===== config.mk =====
export PLATFORM = asap7
export DESIGN_NAME = halt_snapshot_unit_flat
export DESIGN_NICKNAME = d
export VERILOG_FILES = /design/src/rtl/halt_snapshot_unit_pkg.sv /design/src/rtl/halt_snapshot_unit_if.sv /design/src/rtl/halt_snapshot_unit_bp_match.sv /design/src/rtl/halt_snapshot_unit.sv /design/src/flat_wrapper.sv
export SDC_FILE = /design/constraint.sdc
export NUM_CORES = 1
export LEC_CHECK = 0
export ABC_AREA = 1
export BUFFER_PORTS_ARGS = -buffer_cell BUFx2_ASAP7_75t_R
export CAP_MARGIN = 30
export CELL_PAD_IN_SITES_DETAIL_PLACEMENT = 1
export CELL_PAD_IN_SITES_GLOBAL_PLACEMENT = 1
export CORE_UTILIZATION = 46
export CORNER = TC
export DETAILED_ROUTE_END_ITERATION = 8
export GPL_ROUTABILITY_DRIVEN = 0
export MAX_ROUTING_LAYER = M5
export PLACE_DENSITY = 0.95
export SLEW_MARGIN = 20
export SYNTH_ARGS = -nofsm -noshare
export SYNTH_HDL_FRONTEND = slang
export SYNTH_SLANG_ARGS = --single-unit

===== constraint.sdc =====
# times in ps, capacitances in fF
create_clock -name clk -period 859 [get_ports clk]
set_input_delay 171.8 -clock clk [delete_from_list [all_inputs] [get_ports clk]]
set_output_delay 171.8 -clock clk [all_outputs]
set_load 5 [all_outputs]

===== src/rtl/halt_snapshot_unit_pkg.sv =====
// Shared types and constants for the halt/snapshot debug monitor.
package halt_snapshot_unit_pkg;

  // Monitor FSM states
  typedef enum logic [1:0] {
    ST_IDLE = 2'd0,
    ST_RUN  = 2'd1,
    ST_DUMP = 2'd2,
    ST_DONE = 2'd3
  } state_e;

  // Retired-PC counter width and its saturation value
  localparam int unsigned CNT_W = 16;
  localparam logic [CNT_W-1:0] CNT_SAT = '1;

  // Cause word bit positions
  localparam int unsigned CAUSE_BP_BIT  = 0;
  localparam int unsigned CAUSE_TO_BIT  = 1;
  localparam int unsigned CAUSE_IDX_LSB = 2;
  localparam int unsigned CAUSE_IDX_W   = 3;
  localparam int unsigned CAUSE_CNT_LSB = 16;
  localparam int unsigned CAUSE_W       = 32;

  // Snapshot beat indices
  localparam int unsigned BEAT_PC    = 0;
  localparam int unsigned BEAT_CAUSE = 1;
  localparam int unsigned BEAT_REG0  = 2;

  // Pack the halt cause into its 32-bit word; unused bits stay zero
  function automatic logic [CAUSE_W-1:0] make_cause(
    input logic                   bp,
    input logic                   to,
    input logic [CAUSE_IDX_W-1:0] idx,
    input logic [CNT_W-1:0]       cnt
  );
    logic [CAUSE_W-1:0] w;
    w = '0;
    w[CAUSE_BP_BIT] = bp;
    w[CAUSE_TO_BIT] = to;
    w[CAUSE_IDX_LSB +: CAUSE_IDX_W] = idx;
    w[CAUSE_CNT_LSB +: CNT_W] = cnt;
    return w;
  endfunction

endpackage


===== src/rtl/halt_snapshot_unit_if.sv =====
// Snapshot stream: valid/ready beats with a last marker.
interface halt_snapshot_unit_if #(
  parameter int unsigned XLEN = 32
) ();

  logic            dump_valid_o;
  logic [XLEN-1:0] dump_data_o;
  logic            dump_last_o;
  logic            dump_ready_i;

  modport master (
    output dump_valid_o,
    output dump_data_o,
    output dump_last_o,
    input  dump_ready_i
  );

  modport slave (
    input  dump_valid_o,
    input  dump_data_o,
    input  dump_last_o,
    output dump_ready_i
  );

endinterface


===== src/rtl/halt_snapshot_unit_bp_match.sv =====
// Breakpoint comparator array with lowest-index-wins priority.
module bp_match
  import halt_snapshot_unit_pkg::*;
#(
  parameter int unsigned XLEN   = 32,
  parameter int unsigned NUM_BP = 2
) (
  input  logic [XLEN-1:0]        i_pc,
  input  logic                   i_pc_valid,
  input  logic [NUM_BP-1:0]      i_bp_en,
  input  logic [NUM_BP*XLEN-1:0] i_bp_addr,
  output logic                   o_hit_c,
  output logic [CAUSE_IDX_W-1:0] o_idx_c
);

  // Scan from the top down so the lowest matching comparator is the last write
  always_comb begin
    o_hit_c = 1'b0;
    o_idx_c = '0;
    for (int k = NUM_BP - 1; k >= 0; k--) begin
      if (i_pc_valid && i_bp_en[k] && (i_bp_addr[k*XLEN +: XLEN] == i_pc)) begin
        o_hit_c = 1'b1;
        o_idx_c = CAUSE_IDX_W'(k);
      end
    end
  end

endmodule


===== src/rtl/halt_snapshot_unit.sv =====
// Debug monitor: watches retired PCs, halts the core on a breakpoint or
// watchdog timeout, then streams PC, cause and register file out.
module halt_snapshot_unit
  import halt_snapshot_unit_pkg::*;
#(
  parameter int unsigned XLEN       = 32,
  parameter int unsigned NREGS      = 32,
  parameter int unsigned NUM_BP     = 2,
  parameter int unsigned MAX_CYCLES = 1000
) (
  input  logic                      clk,
  input  logic                      rstn,
  input  logic [XLEN-1:0]           pc_i,
  input  logic                      pc_valid_i,
  input  logic                      arm_i,
  input  logic [NUM_BP-1:0]         bp_en_i,
  input  logic [NUM_BP*XLEN-1:0]    bp_addr_i,
  output logic [$clog2(NREGS)-1:0]  reg_sel_o,
  input  logic [XLEN-1:0]           reg_data_i,
  output logic                      halt_o,
  output logic                      busy_o,
  halt_snapshot_unit_if.master      dump
);

  localparam int unsigned RSEL_W    = $clog2(NREGS);
  localparam int unsigned BEAT_W    = $clog2(NREGS + 2);
  localparam int unsigned LAST_BEAT = NREGS + 1;

  state_e                 r_state, w_state_nxt;
  logic [CNT_W-1:0]       r_cnt, w_cnt_nxt, w_cnt_inc;
  logic [XLEN-1:0]        r_pc, w_pc_nxt;
  logic                   r_cause_bp, w_cause_bp_nxt;
  logic                   r_cause_to, w_cause_to_nxt;
  logic [CAUSE_IDX_W-1:0] r_cause_idx, w_cause_idx_nxt;
  logic [CNT_W-1:0]       r_cause_cnt, w_cause_cnt_nxt;
  logic [BEAT_W-1:0]      r_beat, w_beat_nxt;
  logic [RSEL_W-1:0]      r_reg_sel, w_reg_sel_nxt;
  logic                   r_halt, w_halt_nxt;
  logic                   r_busy, w_busy_nxt;
  logic                   r_valid, w_valid_nxt;
  logic                   r_last, w_last_nxt;

  logic                   w_hit;
  logic [CAUSE_IDX_W-1:0] w_bp_idx;
  logic                   w_timeout;
  logic [XLEN-1:0]        w_dump_data;

  bp_match #(
    .XLEN   (XLEN),
    .NUM_BP (NUM_BP)
  ) u_bp_match (
    .i_pc       (pc_i),
    .i_pc_valid (pc_valid_i),
    .i_bp_en    (bp_en_i),
    .i_bp_addr  (bp_addr_i),
    .o_hit_c    (w_hit),
    .o_idx_c    (w_bp_idx)
  );

  // Saturating retired-PC count and watchdog compare on the incremented value
  assign w_cnt_inc = (r_cnt == CNT_SAT) ? r_cnt : r_cnt + CNT_W'(1);
  assign w_timeout = pc_valid_i && (32'(w_cnt_inc) == 32'(MAX_CYCLES));

  // Next-state, capture and registered-output decode
  always_comb begin
    w_state_nxt     = r_state;
    w_cnt_nxt       = r_cnt;
    w_pc_nxt        = r_pc;
    w_cause_bp_nxt  = r_cause_bp;
    w_cause_to_nxt  = r_cause_to;
    w_cause_idx_nxt = r_cause_idx;
    w_cause_cnt_nxt = r_cause_cnt;
    w_beat_nxt      = r_beat;

    case (r_state)
      ST_IDLE, ST_DONE: begin
        if (arm_i) begin
          w_state_nxt     = ST_RUN;
          w_cnt_nxt       = '0;
          w_cause_bp_nxt  = 1'b0;
          w_cause_to_nxt  = 1'b0;
          w_cause_idx_nxt = '0;
          w_cause_cnt_nxt = '0;
        end
      end
      ST_RUN: begin
        if (pc_valid_i) begin
          w_cnt_nxt = w_cnt_inc;
          if (w_hit || w_timeout) begin
            w_pc_nxt        = pc_i;
            w_cause_bp_nxt  = w_hit;
            w_cause_to_nxt  = w_timeout;
            w_cause_idx_nxt = w_bp_idx;
            w_cause_cnt_nxt = w_cnt_inc;
            w_beat_nxt      = '0;
            w_state_nxt     = ST_DUMP;
          end
        end
      end
      ST_DUMP: begin
        if (r_valid && dump.dump_ready_i) begin
          if (r_beat == BEAT_W'(LAST_BEAT)) begin
            w_beat_nxt  = '0;
            w_state_nxt = ST_DONE;
          end else begin
            w_beat_nxt = r_beat + BEAT_W'(1);
          end
        end
      end
      default: w_state_nxt = ST_IDLE;
    endcase

    w_halt_nxt  = (w_state_nxt == ST_DUMP) || (w_state_nxt == ST_DONE);
    w_busy_nxt  = (w_state_nxt == ST_RUN) || (w_state_nxt == ST_DUMP);
    w_valid_nxt = (w_state_nxt == ST_DUMP);
    w_last_nxt  = (w_state_nxt == ST_DUMP) && (w_beat_nxt == BEAT_W'(LAST_BEAT));
    w_reg_sel_nxt = '0;
    if ((w_state_nxt == ST_DUMP) && (w_beat_nxt >= BEAT_W'(BEAT_REG0))) begin
      w_reg_sel_nxt = RSEL_W'(w_beat_nxt - BEAT_W'(BEAT_REG0));
    end
  end

  // State and output registers
  always_ff @(posedge clk or negedge rstn) begin
    if (!rstn) begin
      r_state     <= ST_IDLE;
      r_cnt       <= '0;
      r_pc        <= '0;
      r_cause_bp  <= 1'b0;
      r_cause_to  <= 1'b0;
      r_cause_idx <= '0;
      r_cause_cnt <= '0;
      r_beat      <= '0;
      r_reg_sel   <= '0;
      r_halt      <= 1'b0;
      r_busy      <= 1'b0;
      r_valid     <= 1'b0;
      r_last      <= 1'b0;
    end else begin
      r_state     <= w_state_nxt;
      r_cnt       <= w_cnt_nxt;
      r_pc        <= w_pc_nxt;
      r_cause_bp  <= w_cause_bp_nxt;
      r_cause_to  <= w_cause_to_nxt;
      r_cause_idx <= w_cause_idx_nxt;
      r_cause_cnt <= w_cause_cnt_nxt;
      r_beat      <= w_beat_nxt;
      r_reg_sel   <= w_reg_sel_nxt;
      r_halt      <= w_halt_nxt;
      r_busy      <= w_busy_nxt;
      r_valid     <= w_valid_nxt;
      r_last      <= w_last_nxt;
    end
  end

  // Beat payload; register reads pass straight through so the register
  // file's combinational data is what leaves, with register 0 forced to 0
  always_comb begin
    w_dump_data = '0;
    if (r_state == ST_DUMP) begin
      if (r_beat == BEAT_W'(BEAT_PC)) begin
        w_dump_data = r_pc;
      end else if (r_beat == BEAT_W'(BEAT_CAUSE)) begin
        w_dump_data = XLEN'(make_cause(r_cause_bp, r_cause_to, r_cause_idx, r_cause_cnt));
      end else if (r_reg_sel != '0) begin
        w_dump_data = reg_data_i;
      end
    end
  end

  assign reg_sel_o         = r_reg_sel;
  assign halt_o            = r_halt;
  assign busy_o            = r_busy;
  assign dump.dump_valid_o = r_valid;
  assign dump.dump_last_o  = r_last;
  assign dump.dump_data_o  = w_dump_data;

endmodule


===== src/flat_wrapper.sv =====
// flat-port wrapper written by rule: the top's interface ports become plain ports
module halt_snapshot_unit_flat import halt_snapshot_unit_pkg::*;
#(
  parameter int unsigned XLEN       = 32,
  parameter int unsigned NREGS      = 32,
  parameter int unsigned NUM_BP     = 2,
  parameter int unsigned MAX_CYCLES = 1000
)
  (clk, rstn, pc_i, pc_valid_i, arm_i, bp_en_i, bp_addr_i, reg_sel_o, reg_data_i, halt_o, busy_o, dump_dump_valid_o, dump_dump_data_o, dump_dump_last_o, dump_dump_ready_i);
  halt_snapshot_unit_if #(.XLEN(XLEN)) dump_i ();
  input  logic clk;
  input  logic rstn;
  input  logic [XLEN-1:0] pc_i;
  input  logic pc_valid_i;
  input  logic arm_i;
  input  logic [NUM_BP-1:0] bp_en_i;
  input  logic [NUM_BP*XLEN-1:0] bp_addr_i;
  output logic [$clog2(NREGS)-1:0] reg_sel_o;
  input  logic [XLEN-1:0] reg_data_i;
  output logic halt_o;
  output logic busy_o;
  output wire logic [$bits(dump_i.dump_valid_o)-1:0] dump_dump_valid_o;
  output wire logic [$bits(dump_i.dump_data_o)-1:0] dump_dump_data_o;
  output wire logic [$bits(dump_i.dump_last_o)-1:0] dump_dump_last_o;
  input wire logic [$bits(dump_i.dump_ready_i)-1:0] dump_dump_ready_i;
  assign dump_dump_valid_o = dump_i.dump_valid_o;
  assign dump_dump_data_o = dump_i.dump_data_o;
  assign dump_dump_last_o = dump_i.dump_last_o;
  assign dump_i.dump_ready_i = dump_dump_ready_i;
  halt_snapshot_unit #(.XLEN(XLEN), .NREGS(NREGS), .NUM_BP(NUM_BP), .MAX_CYCLES(MAX_CYCLES)) u_core (.clk(clk), .rstn(rstn), .pc_i(pc_i), .pc_valid_i(pc_valid_i), .arm_i(arm_i), .bp_en_i(bp_en_i), .bp_addr_i(bp_addr_i), .reg_sel_o(reg_sel_o), .reg_data_i(reg_data_i), .halt_o(halt_o), .busy_o(busy_o), .dump(dump_i));
endmodule

==> results of run 1 <==
cell usage after synthesis, drive strengths merged:
cell type	number
AO21	76
OA211	32
NOR2	123
OAI22	15
XNOR2	10
AND2	18
AO32	1
AND4	1
AND3	17
NAND2	80
AOI221	1
BUF	30
AND5	2
OR3	7
XOR2	16
AOI21	14
NOR3	9
NAND3	10
OR5	1
AOI22	31
AOI211	1
INV	173
AO221	19
TIEHI	1
OA21	19
DFFASRHQN	83
OAI21	12
worst min path at each step:
stage	start	to
global placement	u_core.r_cause_to$_DFFE_PN0P_	u_core.r_cause_to$_DFFE_PN0P_
finish	u_core.r_cause_bp$_DFFE_PN0P_	u_core.r_cause_bp$_DFFE_PN0P_
detailed placement	u_core.r_cause_bp$_DFFE_PN0P_	u_core.r_cause_bp$_DFFE_PN0P_
floorplan	u_core.r_cause_bp$_DFFE_PN0P_	u_core.r_cause_bp$_DFFE_PN0P_
CTS	u_core.r_cause_bp$_DFFE_PN0P_	u_core.r_cause_bp$_DFFE_PN0P_
global route	u_core.r_cause_bp$_DFFE_PN0P_	u_core.r_cause_bp$_DFFE_PN0P_
power by group:
group,leakage [uW],internal [uW],switching (uW)
logic,0.0669,122,182
registers,0.0145,115,18.8
clock network,0.00214,31.4,42.4
stage by stage:
step | power, uW | utilization, %
2_1_floorplan | 385 | -
3_3_place_gp | 434 | 55.1
3_5_place_dp | 439 | 55.1
4_1_cts | 511 | 56.0
5_1_grt | 529 | 56.0
6_report | 512 | 56.0
per-layer routing:
metal	GRT usage (%)	up-vias	share of wire (%)
M7	-	-	0
M6	-	0	0
M5	4.32	0	6.4
M4	3.11	139	13
M3	24.6	595	48
M2	27.0	4394	33
M1	-	2999	-
cells by family (layout without fill, tap and decap cells):
group	count (synthesis)	after routing	synth area share (%)
AO/OA/AOI/OAI	221	221	26.2
XOR/XNOR	26	26	4.30
buffers and inverters	203	367	10.5
flip-flops	83	83	32.5
other	1	83	0.0451
AND/OR/NAND/NOR	268	268	26.5
layout make-up:
cell class	count	area [sq um]	area share, %
clock buffers	12	1.37	1.18
repair buffers	178	13.0	11.2
well taps	106	3.09	2.66
tie cells	83	3.63	3.13
multi-input cells	515	55.2	47.6
clock inverters	4	0.583	0.503
flip-flops and latches	83	31.5	27.1
inverters	173	7.67	6.61
registers in the layout (all words and copies together) (netlist names):
name and flops:
u_core.r_cause_idx 1, u_core.reg_sel_o 5, u_core.halt_o 1, u_core.dump.dump_last_o 1
u_core.r_cnt 16, u_core.r_cause_bp 1, u_core.r_beat 6, u_core.dump.dump_valid_o 1
u_core.r_state 1, u_core.r_cause_to 1, u_core.r_pc 32, u_core.r_cause_cnt 16
u_core.busy_o 1
worst reg2reg max path, stage delays in order, from the launching register on:
cell                     delay, ps
DFFASRHQNx1_ASAP7_75t_R         86
NOR2x1_ASAP7_75t_R              33
NAND2x1_ASAP7_75t_R             28
NOR2x1_ASAP7_75t_R              27
NAND2x2_ASAP7_75t_R             42
INVx1_ASAP7_75t_R               28
AOI21x1_ASAP7_75t_R             25
NAND3x1_ASAP7_75t_R             23
NOR3x2_ASAP7_75t_R              23
NAND2x1_ASAP7_75t_R             25
NAND2x2_ASAP7_75t_R             95
BUFx3_ASAP7_75t_R               68
NOR2x1_ASAP7_75t_R              20
AO21x1_ASAP7_75t_R              24
cells in the final DEF (no fill, tap or decap), types with 8 or more instances in the layout:
master / count
NOR3x1_ASAP7_75t_R: 8
TIEHIx1_ASAP7_75t_R: 83
OA21x2_ASAP7_75t_R: 19
DFFASRHQNx1_ASAP7_75t_R: 83
AND3x1_ASAP7_75t_R: 17
AO221x1_ASAP7_75t_R: 19
XNOR2x2_ASAP7_75t_R: 10
XOR2x2_ASAP7_75t_R: 16
OA211x2_ASAP7_75t_R: 32
NOR2x1_ASAP7_75t_R: 119
AND2x2_ASAP7_75t_R: 16
OAI22x1_ASAP7_75t_R: 15
NAND2x1_ASAP7_75t_R: 75
BUFx2_ASAP7_75t_R: 176
AOI21x1_ASAP7_75t_R: 14
AOI22x1_ASAP7_75t_R: 31
OAI21x1_ASAP7_75t_R: 12
NAND3x1_ASAP7_75t_R: 10
INVx1_ASAP7_75t_R: 171
AO21x1_ASAP7_75t_R: 74
BUFx4_ASAP7_75t_R: 9
==> results.txt, run 1 <==
----------------------------------------------------
[Status]
  Status ... finished clean

[Min path]
  Hold Path Cell Cnt ... 1
  Hold Crit Class ... register to register

[Clock tree]
  Clock latency on the worst-skew pair ... 67 ps
  Buffers inserted during post-CTS setup optimization ... 0
  Gates resized, CTS repair ... 0
  Clock Sinks ... 83
  Maximum number of buffers from clock root to sink ... 2
  Number of clock buffers inserted by TritonCTS ... 9
  Number of H-tree levels ... 3
  CTS Hold Bufs ... 0
  Master cell of the clock root buffer ... BUFx4_ASAP7_75t_R
  Reg clk slew, reported paths ... 29 ps
  CTS tree ... built

[Placed design]
  Total cell area at the placement stage ... 114 sq um
  Place WS ... 284 ps
  Post-DP HPWL ... 2220 um
  Buffers added on ports ... 175
  Placed instance count ... 1138

[Worst setup path]
  Critical setup path kind ... register to output port
  CP peak stage delay ... 111 ps
  Element type at the critical path end ... output port
  Data arrival time of the worst path ... 486 ps
  Kind of cell with the highest combined delay on the critical path ... buffers and inverters
  Sum of buffers and inverters on the critical path ... 2
  R2R Setup Slk ... 304 ps
  Worst Setup SP ... u_core.r_beat[3]$_DFF_PN0_
  Instance count on the critical path ... 5
  Worst path slowest cell ... INVx1_ASAP7_75t_R
  Worst r2r path cells ... 13
  Critical Path Sink ... dump_dump_data_o[15]
  Worst flop-to-flop path endpoint ... u_core.r_pc[29]$_DFFE_PN0P_
  Maximum fanout encountered on the critical timing path ... 33
  R2r startpoint ... u_core.r_cnt[8]$_DFFE_PN0P_
  Sort of element at the start of the critical path ... register
  Worst-path cell chain ... AND5x1 -> AND2x2 -> INVx1 -> OA211x2 -> BUFx2
  Worst Path Required ... 687 ps

[STA]
  Final hold violations ... 0
  Final worst clock skew ... 5.47 ps
  RSZ-0062 raised after global routing ... no
  Share of the cycle needed by the critical path after routing ... 76.6%
  Tightest slew margin relative to the limit ... 26.9%
  Worst Hold Slack ... 57.3 ps
  Total Negative Setup Slacks ... 0 ps
  Number of slew-limit violations in the final report ... 0
  Least-Margin Pin Slew ... 234 ps
  Maximum operating frequency ... 1.52 GHz
  Shortest clock period the worst path allows after layout ... 658 ps
  Setup-violating endpoint count in the final report ... 0
  PnR worst setup slack ... 201 ps

[Floorplan]
  Die footprint ... 273 sq um
  Number of ports placed on the die boundary ... 176
  Initial cell density of the core ... 46.8%
  Count of standard-cell rows ... 53
  Core Footprint ... 207 sq um
  Y dimension of the die ... 16.5 um
  Die width ... 16.5 um

[GRT]
  Global routing usage summed across all routing layers ... 15.7%
  Vias in the first global route ... 7841
  Maximum number of pins on one net before global-route repair ... 49
  Wire length of the first global-routing pass ... 4050 um
  Grt total ovfl ... 0

[Layout]
  Fill cell count ... 1623
  Final std cells w/o fill ... 1154
  N_diodes ... 0
  Ratio of cells with drive above 1 in the final layout ... 28.9%
  Number of nets in the layout ... 1178
  Finished Cell Area ... 116 sq um
  Relative area change from synthesis to final layout ... 19.8%

[Drt]
  Number of violations reported at the end of detailed-routing iteration 0 ... 212
  Vias after detailed routing ... 8127
  Amount of wire on M3 after detailed routing ... 1300 um
  M4 routed wirelength ... 341 um
  Count of TritonRoute iterations in the first routing pass ... 4
  Routed length per placed instance ... 2.35 um
  Via-to-Cell Ratio ... 7.04
  Total length of routed wires ... 2710 um
  Post-detailed-route DRC marker count ... 0
  Antenna Nets Post-Route ... 0
  Detailed-routing wirelength on M2 ... 893 um

[Pwr]
  Worst vdd rail ir drop ... 0.00127 V
  Power density over the cells ... 4410 nW/um^2
  Leak ... 0.0835 uW

[Synthesis]
  Count of warnings emitted by yosys ... 1
  Area share of the largest cell type after synthesis ... 32.5%
  Flip-flop and latch count after synthesis ... 83
  Synthesized area divided by synthesized cell count ... 0.121 sq um
  Post-Synthesis Cells ... 802
  Netlist Area Pre-Place ... 96.9 sq um
  Number of distinct library cell variants in the gate-level netlist after synthesis ... 37
  Library cell with the largest summed area after synthesis ... DFFASRHQNx1_ASAP7_75t_R
  Top cells by area in the synthesized netlist ... DFFASRHQNx1_ASAP7_75t_R 32%, NOR2x1_ASAP7_75t_R 11%, INVx1_ASAP7_75t_R 7.7%
  Sequential-to-total area share from yosys stat ... 32.5%

[Run]
  Max Cap Viol ... 0

----------------------------------------------------
No activity file was read; power rests on OpenSTA's default activity.
==> inputs of run 2 (changes only) <==
CORE_UTILIZATION = 39   (was 46)
PLACE_DENSITY = 0.92   (was 0.95)
clock period = 575 ps   (was 859 ps; I/O delays follow)
==> results.txt, run 2 (synthesis gave the netlist of run 1 again) <==
----------------------------------------------------
[Status]
  Status ... finished clean

[Layout]
  Max reg flops ... 32 (unchanged)
  Fill cell count ... 1787 (+10%)
  Relative area change from synthesis to final layout ... 20.0%
  Ratio of cells with drive above 1 in the final layout ... 29.0% (+0.14 points)
  N_diodes ... 0 (unchanged)
  Top library cells by usage in the layout, fill and taps aside ... 176 x BUFx2_ASAP7_75t_R, 171 x INVx1_ASAP7_75t_R, 119 x NOR2x1_ASAP7_75t_R
  Most common cell after layout, fill and taps aside ... BUFx2_ASAP7_75t_R
  Number of nets in the layout ... 1180 (+0.17%)
  Area used by multi-input combinational logic ... 55.2 sq um (unchanged)
  Registers with the highest flip-flop counts ... u_core.r_pc x32, u_core.r_cause_cnt x16, u_core.r_cnt x16
  Area of all sequential standard cells ... 31.5 sq um (unchanged)
  Top register by number of flip-flops ... u_core.r_pc
  Final std cells w/o fill ... 1166 (+1.0%)
  Finished Cell Area ... 116 sq um (+0.21%)

[Worst setup path]
  Element type at the critical path end ... output port
  Sort of element at the start of the critical path ... register
  Critical setup path kind ... register to output port
  Worst Path Required ... 460 ps (-227 ps)
  Maximum fanout encountered on the critical timing path ... 32 (-3.0%)
  Data arrival time of the worst path ... 417 ps (-68 ps)

[STA]
  Number of slew-limit violations in the final report ... 0 (unchanged)
  Least-Margin Pin Slew ... 222 ps (-11.9 ps)
  Worst Hold Slack ... 57.5 ps (+0.174 ps)
  Final hold violations ... 0 (unchanged)
  RSZ-0062 raised after global routing ... no
  Shortest clock period the worst path allows after layout ... 532 ps
  Total Negative Setup Slacks ... 0 ps (unchanged)
  Final worst clock skew ... 4.53 ps (-0.937 ps)
  Share of the cycle needed by the critical path after routing ... 92.6%
  Tightest slew margin relative to the limit ... 30.6% (+3.7 points)
  Setup-violating endpoint count in the final report ... 0 (unchanged)
  Maximum operating frequency ... 1.88 GHz

[Placed design]
  Post-DP HPWL ... 2210 um (-0.51%)
  Total cell area at the placement stage ... 115 sq um (+0.51%)
  Placed instance count ... 1150 (+1.1%)
  Buffers added on ports ... 175 (unchanged)

[Pwr]
  Leak ... 0.0840 uW (+0.52%)
  Switching share of power ... 47.8% (+0.35 points)
  Internal Power ... 395 uW (+47%)
  Sequential share of power ... 26.3% (about the same)
  Power density over the cells ... 6510 nW/um^2 (+48%)
  Combinational fraction of design power ... 59.9% (+0.5 points)
  Relative contribution of the clock network to total power ... 13.8% (-0.6 points)
  P_sw ... 362 uW (+49%)
  Worst vdd rail ir drop ... 0.00243 V (+90%)

[Clock tree]
  Number of clock buffers inserted by TritonCTS ... 9 (unchanged)
  CTS tree ... built
  Maximum number of buffers from clock root to sink ... 2 (unchanged)
  Buffers inserted during post-CTS setup optimization ... 0 (unchanged)
  Clock Sinks ... 83 (unchanged)
  Clock latency on the worst-skew pair ... 66 ps (about the same)
  Number of H-tree levels ... 3 (unchanged)
  Master cell of the clock root buffer ... BUFx4_ASAP7_75t_R
  CTS Hold Bufs ... 0 (unchanged)
  Gates resized, CTS repair ... 0 (unchanged)
  Reg clk slew, reported paths ... 27 ps (-2 ps)

[Floorplan]
  Initial cell density of the core ... 39.4% (-7.4 points)
  Number of ports placed on the die boundary ... 176 (unchanged)
  Core Footprint ... 246 sq um (+19%)
  Count of standard-cell rows ... 58 (+9.4%)
  Y dimension of the die ... 17.8 um (+7.6%)
  Die width ... 17.8 um (+7.6%)
  Die footprint ... 316 sq um (+16%)

[Run]
  Max Cap Viol ... 0 (unchanged)

[Min path]
  Hold Crit Class ... register to register

[Drt]
  Number of violations reported at the end of detailed-routing iteration 0 ... 183 (-14%)
  Amount of wire on M3 after detailed routing ... 1300 um (-0.23%)
  Count of TritonRoute iterations in the first routing pass ... 4 (unchanged)
  Post-detailed-route DRC marker count ... 0 (unchanged)
  Total length of routed wires ... 2680 um (-1.2%)
  Antenna Nets Post-Route ... 0 (unchanged)
  Detailed-routing wirelength on M2 ... 961 um (+7.6%)
  Vias after detailed routing ... 7897 (-2.8%)
  M4 routed wirelength ... 257 um (-25%)
  Via-to-Cell Ratio ... 6.77 (-3.8%)
  Routed length per placed instance ... 2.30 um (-2.2%)

[GRT]
  Grt total ovfl ... 0 (unchanged)
  Maximum number of pins on one net before global-route repair ... 84 (+71%)
  Wire length of the first global-routing pass ... 4090 um (+1.1%)
  Global routing usage summed across all routing layers ... 13.3% (-2.4 points)
  Vias in the first global route ... 7675 (-2.1%)

----------------------------------------------------
[run 2: cell types whose count changed in the layout (fill, tap and decap cells not counted), sizes merged]
| cell | previous run | this run |
|---|---|---|
| CKINVDC | 1 | 0 |
| BUF | 190 | 191 |
| INV | 176 | 178 |
[run 2: layout make-up]
cell class              count  area share, %
flip-flops and latches     83           27.1
tie cells                  83           3.12
well taps                 116           2.91
clock buffers              11           1.00
repair buffers            180           11.4
clock inverters             5          0.389
multi-input cells         515           47.5
inverters                 173           6.59
[run 2: power by group through the flow]
| stage | sequential [uW] | clock [uW] | combinational [uW] |
|---|---|---|---|
| after floorplan | 198 | 0 | 376 |
| after detailed placement | 204 | 0 | 453 |
| final | 199 | 104 | 454 |
| after CTS | 199 | 105 | 454 |
| after global placement | 203 | 0 | 448 |
| after global routing | 201 | 110 | 473 |
[run 2: worst max-delay path: stages, from the launching register on]
cell and delay (ps):
DFFASRHQNx1_ASAP7_75t_R 76, AND5x1_ASAP7_75t_R 47, AND2x2_ASAP7_75t_R 48, NOR2x1_ASAP7_75t_R 20, BUFx3_ASAP7_75t_R 42, AO221x1_ASAP7_75t_R 43
OA211x2_ASAP7_75t_R 36, BUFx2_ASAP7_75t_R 30
[run 2: path summary, 6_finish.rpt]
kind                                          startpoint                             to  slack [ps]  cells past startpoint
setup reg to reg             u_core.r_cnt[6]$_DFFE_PN0P_    u_core.r_pc[19]$_DFFE_PN0P_         101                     13
hold reg to reg            u_core.r_cause_bp$_DFFE_PN0P_  u_core.r_cause_bp$_DFFE_PN0P_          58                      1
min in group asynchronous                           rstn  u_core.reg_sel_o[2]$_DFF_PN0_          66                      2
hold / removal             u_core.r_cause_bp$_DFFE_PN0P_  u_core.r_cause_bp$_DFFE_PN0P_          58                      1
setup / recovery              u_core.r_beat[3]$_DFF_PN0_            dump_dump_data_o[1]          43                      7
max in group asynchronous                           rstn     u_core.r_pc[5]$_DFFE_PN0P_         453                      2
[run 2: per-stage QoR]
step	total power, uW	utilization [%]	worst slack, ps
2_1_floorplan	575	-	161
3_3_place_gp	651	46.6	115
3_5_place_dp	657	46.6	109
4_1_cts	759	47.3	44.3
5_1_grt	785	47.3	28.2
6_report	757	47.3	42.5
[run 2: per-layer routing]
| layer | track usage (%) | part of all wire [%] | vias to the layer above |
|---|---|---|---|
| M6 | - | 0 | 0 |
| M4 | 2.01 | 9.6 | 141 |
| M7 | - | 0 | - |
| M3 | 20.8 | 49 | 542 |
| M2 | 23.2 | 36 | 4211 |
| M1 | - | - | 3003 |
| M5 | 4.02 | 6.0 | 0 |
==> inputs of run 3 (changes only) <==
CORE_ASPECT_RATIO = 1.5   (was unset)
==> results.txt, run 3 (synthesis gave the netlist of run 1 again) <==
----------------------------------------------------
[Placed design]
  Buffers added on ports ... 175 (unchanged)
  Placed instance count ... 1179 (+2.5%)
  Post-DP HPWL ... 2270 um (+2.7%)

[Drt]
  Vias after detailed routing ... 7729 (-2.1%)
  Number of violations reported at the end of detailed-routing iteration 0 ... 151 (-17%)
  Count of TritonRoute iterations in the first routing pass ... 4 (unchanged)
  M4 routed wirelength ... 203 um (-21%)
  Routed length per placed instance ... 2.23 um (-2.8%)
  Antenna Nets Post-Route ... 0 (unchanged)
  Amount of wire on M3 after detailed routing ... 1450 um (+12%)
  Detailed-routing wirelength on M2 ... 860 um (-11%)
  Via-to-Cell Ratio ... 6.47 (-4.5%)
  Total length of routed wires ... 2670 um (-0.37%)
  Post-detailed-route DRC marker count ... 0 (unchanged)

[GRT]
  Wire length of the first global-routing pass ... 4080 um (-0.42%)
  Global routing usage summed across all routing layers ... 13.4% (+0.049 points)
  Maximum number of pins on one net before global-route repair ... 48 (-43%)
  Vias in the first global route ... 7814 (+1.8%)
  Grt total ovfl ... 0 (unchanged)

[Clock tree]
  Number of clock buffers inserted by TritonCTS ... 9 (unchanged)
  CTS Hold Bufs ... 0 (unchanged)
  Buffers inserted during post-CTS setup optimization ... 0 (unchanged)
  Number of H-tree levels ... 3 (unchanged)
  Maximum number of buffers from clock root to sink ... 2 (unchanged)
  Gates resized, CTS repair ... 0 (unchanged)
  Clock latency on the worst-skew pair ... 66 ps (about the same)
  Clock Sinks ... 83 (unchanged)
  Reg clk slew, reported paths ... 25 ps (about the same)
  CTS tree ... built
  Master cell of the clock root buffer ... BUFx4_ASAP7_75t_R

[STA]
  Worst Hold Slack ... 56.1 ps (-1.39 ps)
  Least-Margin Pin Slew ... 233 ps (+10.6 ps)
  Shortest clock period the worst path allows after layout ... 542 ps (+9.42 ps)
  Final worst clock skew ... 4.27 ps (-0.256 ps)
  Setup-violating endpoint count in the final report ... 0 (unchanged)
  Number of slew-limit violations in the final report ... 0 (unchanged)
  RSZ-0062 raised after global routing ... no
  Share of the cycle needed by the critical path after routing ... 94.2% (+1.6 points)
  Total Negative Setup Slacks ... 0 ps (unchanged)
  Tightest slew margin relative to the limit ... 27.3% (-3.3 points)
  Maximum operating frequency ... 1.85 GHz (-1.7%)
  Final hold violations ... 0 (unchanged)

[Pwr]
  Power density over the cells ... 6600 nW/um^2 (+1.4%)
  Leak ... 0.0850 uW (+1.2%)
  Total power ... 777 uW (+2.6%)
  Relative contribution of the clock network to total power ... 15.4% (+1.6 points)
  Sequential share of power ... 25.7% (-0.6 points)
  P_sw ... 359 uW (-0.85%)
  Worst vdd rail ir drop ... 0.00243 V (+0.29%)
  Combinational fraction of design power ... 58.8% (-1.1 points)
  Switching share of power ... 46.2% (-1.6 points)
  Internal Power ... 418 uW (+5.7%)

[Floorplan]
  Count of standard-cell rows ... 71 (+22%)
  Die footprint ... 317 sq um (+0.42%)
  Number of ports placed on the die boundary ... 176 (unchanged)
  Die width ... 14.9 um (-16%)
  Core Footprint ... 245 sq um (-0.30%)
  Initial cell density of the core ... 39.5% (+0.12 points)
  Y dimension of the die ... 21.3 um (+20%)

[Worst setup path]
  R2r startpoint ... u_core.r_cnt[6]$_DFFE_PN0P_
  Data arrival time of the worst path ... 427 ps (+9 ps)
  Element type at the critical path end ... output port
  Kind of cell with the highest combined delay on the critical path ... simple AND/OR/NAND/NOR gates
  Worst Path Required ... 460 ps (about the same)
  CP peak stage delay ... 76 ps (about the same)
  R2R Setup Slk ... 99 ps (-2 ps)
  Sort of element at the start of the critical path ... register
  Maximum fanout encountered on the critical timing path ... 32 (unchanged)
  Worst flop-to-flop path endpoint ... u_core.r_pc[10]$_DFFE_PN0P_
  Worst-path cell chain ... AND5x1 -> AND2x2 -> NOR2x1 -> BUFx3 -> AO221x1 -> OA211x2 -> BUFx2
  Critical setup path kind ... register to output port
  Worst path slowest cell ... DFFASRHQNx1_ASAP7_75t_R
  Sum of buffers and inverters on the critical path ... 2 (unchanged)
  Worst r2r path cells ... 13 (unchanged)

[Min path]
  Capture endpoint of the worst hold path ... u_core.r_cause_bp$_DFFE_PN0P_
  Hold Crit Class ... register to register
  Hold Path Cell Cnt ... 1 (unchanged)
  Hold path startpoint ... u_core.r_cause_bp$_DFFE_PN0P_

[Layout]
  Relative area change from synthesis to final layout ... 21.4%
  Top register by number of flip-flops ... u_core.r_pc
  Registers with the highest flip-flop counts ... u_core.r_pc x32, u_core.r_cause_cnt x16, u_core.r_cnt x16
  Fill cell count ... 1789 (+0.11%)
  Final std cells w/o fill ... 1195 (+2.5%)
  N_diodes ... 0 (unchanged)
  Number of nets in the layout ... 1183 (+0.25%)
  Max reg flops ... 32 (unchanged)
  Top library cells by usage in the layout, fill and taps aside ... 175 x BUFx2_ASAP7_75t_R, 171 x INVx1_ASAP7_75t_R, 119 x NOR2x1_ASAP7_75t_R
  Core occupancy in the finished layout ... 48.0% (+0.70 points)
  Most common cell after layout, fill and taps aside ... BUFx2_ASAP7_75t_R
  Ratio of cells with drive above 1 in the final layout ... 29.2% (+0.20 points)

[Status]
  Status ... finished clean

[Run]
  Max Cap Viol ... 0 (unchanged)

----------------------------------------------------
-- run 3: changes by cell type in the layout (fill, tap and decap cells not counted), sizes merged --
cell	change
INV	-3
BUF	+6
-- run 3: how the worst max path moves through the flow --
stage / start / cells past startpoint / to / slack, ps
6_report: u_core.r_beat[3]$_DFF_PN0_ / 7 / dump_dump_data_o[24] / 33
5_1_grt: u_core.r_beat[3]$_DFF_PN0_ / 7 / dump_dump_data_o[16] / 16
4_1_cts: u_core.r_beat[3]$_DFF_PN0_ / 7 / dump_dump_data_o[26] / 32
3_5_place_dp: pc_i[17] / 13 / u_core.reg_sel_o[1]$_DFF_PN0_ / 103
3_3_place_gp: pc_i[17] / 13 / u_core.reg_sel_o[1]$_DFF_PN0_ / 107
2_1_floorplan: u_core.r_cnt[6]$_DFFE_PN0P_ / 13 / u_core.reg_sel_o[0]$_DFF_PN0_ / 161
-- run 3: worst register-to-register path: cells and delay by family (launching register included) --
| kind | cells | stage delay [ps] |
|---|---|---|
| buffers and inverters | 2 | 80 |
| AO/OA/AOI/OAI | 2 | 49 |
| flip-flops | 1 | 82 |
| AND/OR/NAND/NOR | 9 | 260 |
-- run 3: routing by layer --
layer / vias to the layer above / part of all wire [%] / track usage [%]
M3: 414 / 54 / 23.7
M2: 4193 / 32 / 18.8
M6: 0 / 0 / -
M1: 3009 / - / -
M5: 0 / 5.7 / 4.35
M4: 113 / 7.6 / 2.77
M7: - / 0 / -
-- run 3: power groups by stage --
stage	logic, uW	registers (uW)	clock network [uW]
finish	457	200	120
CTS	458	200	121
global route	476	201	127
floorplan	376	198	0
detailed placement	456	204	0
global placement	452	203	0
-- run 3: metrics by stage --
stage,setup WS (ps),cell area (sq um)
after floorplan,161,101
after detailed placement,103,116
after CTS,31.7,118
final,33.1,118
after global routing,15.6,118
after global placement,107,116
-- run 3: layout make-up --
cell class	instances	area, sq um	area share (%)
Multi-Input combinational cell	515	55.2	46.9
Timing Repair Buffer	183	13.5	11.5
Tie cell	83	3.63	3.09
Inverter	173	7.67	6.52
Sequential cell	83	31.5	26.7
Clock buffer	14	1.85	1.57
Clock inverter	2	0.160	0.136
Tap cell	142	4.14	3.52
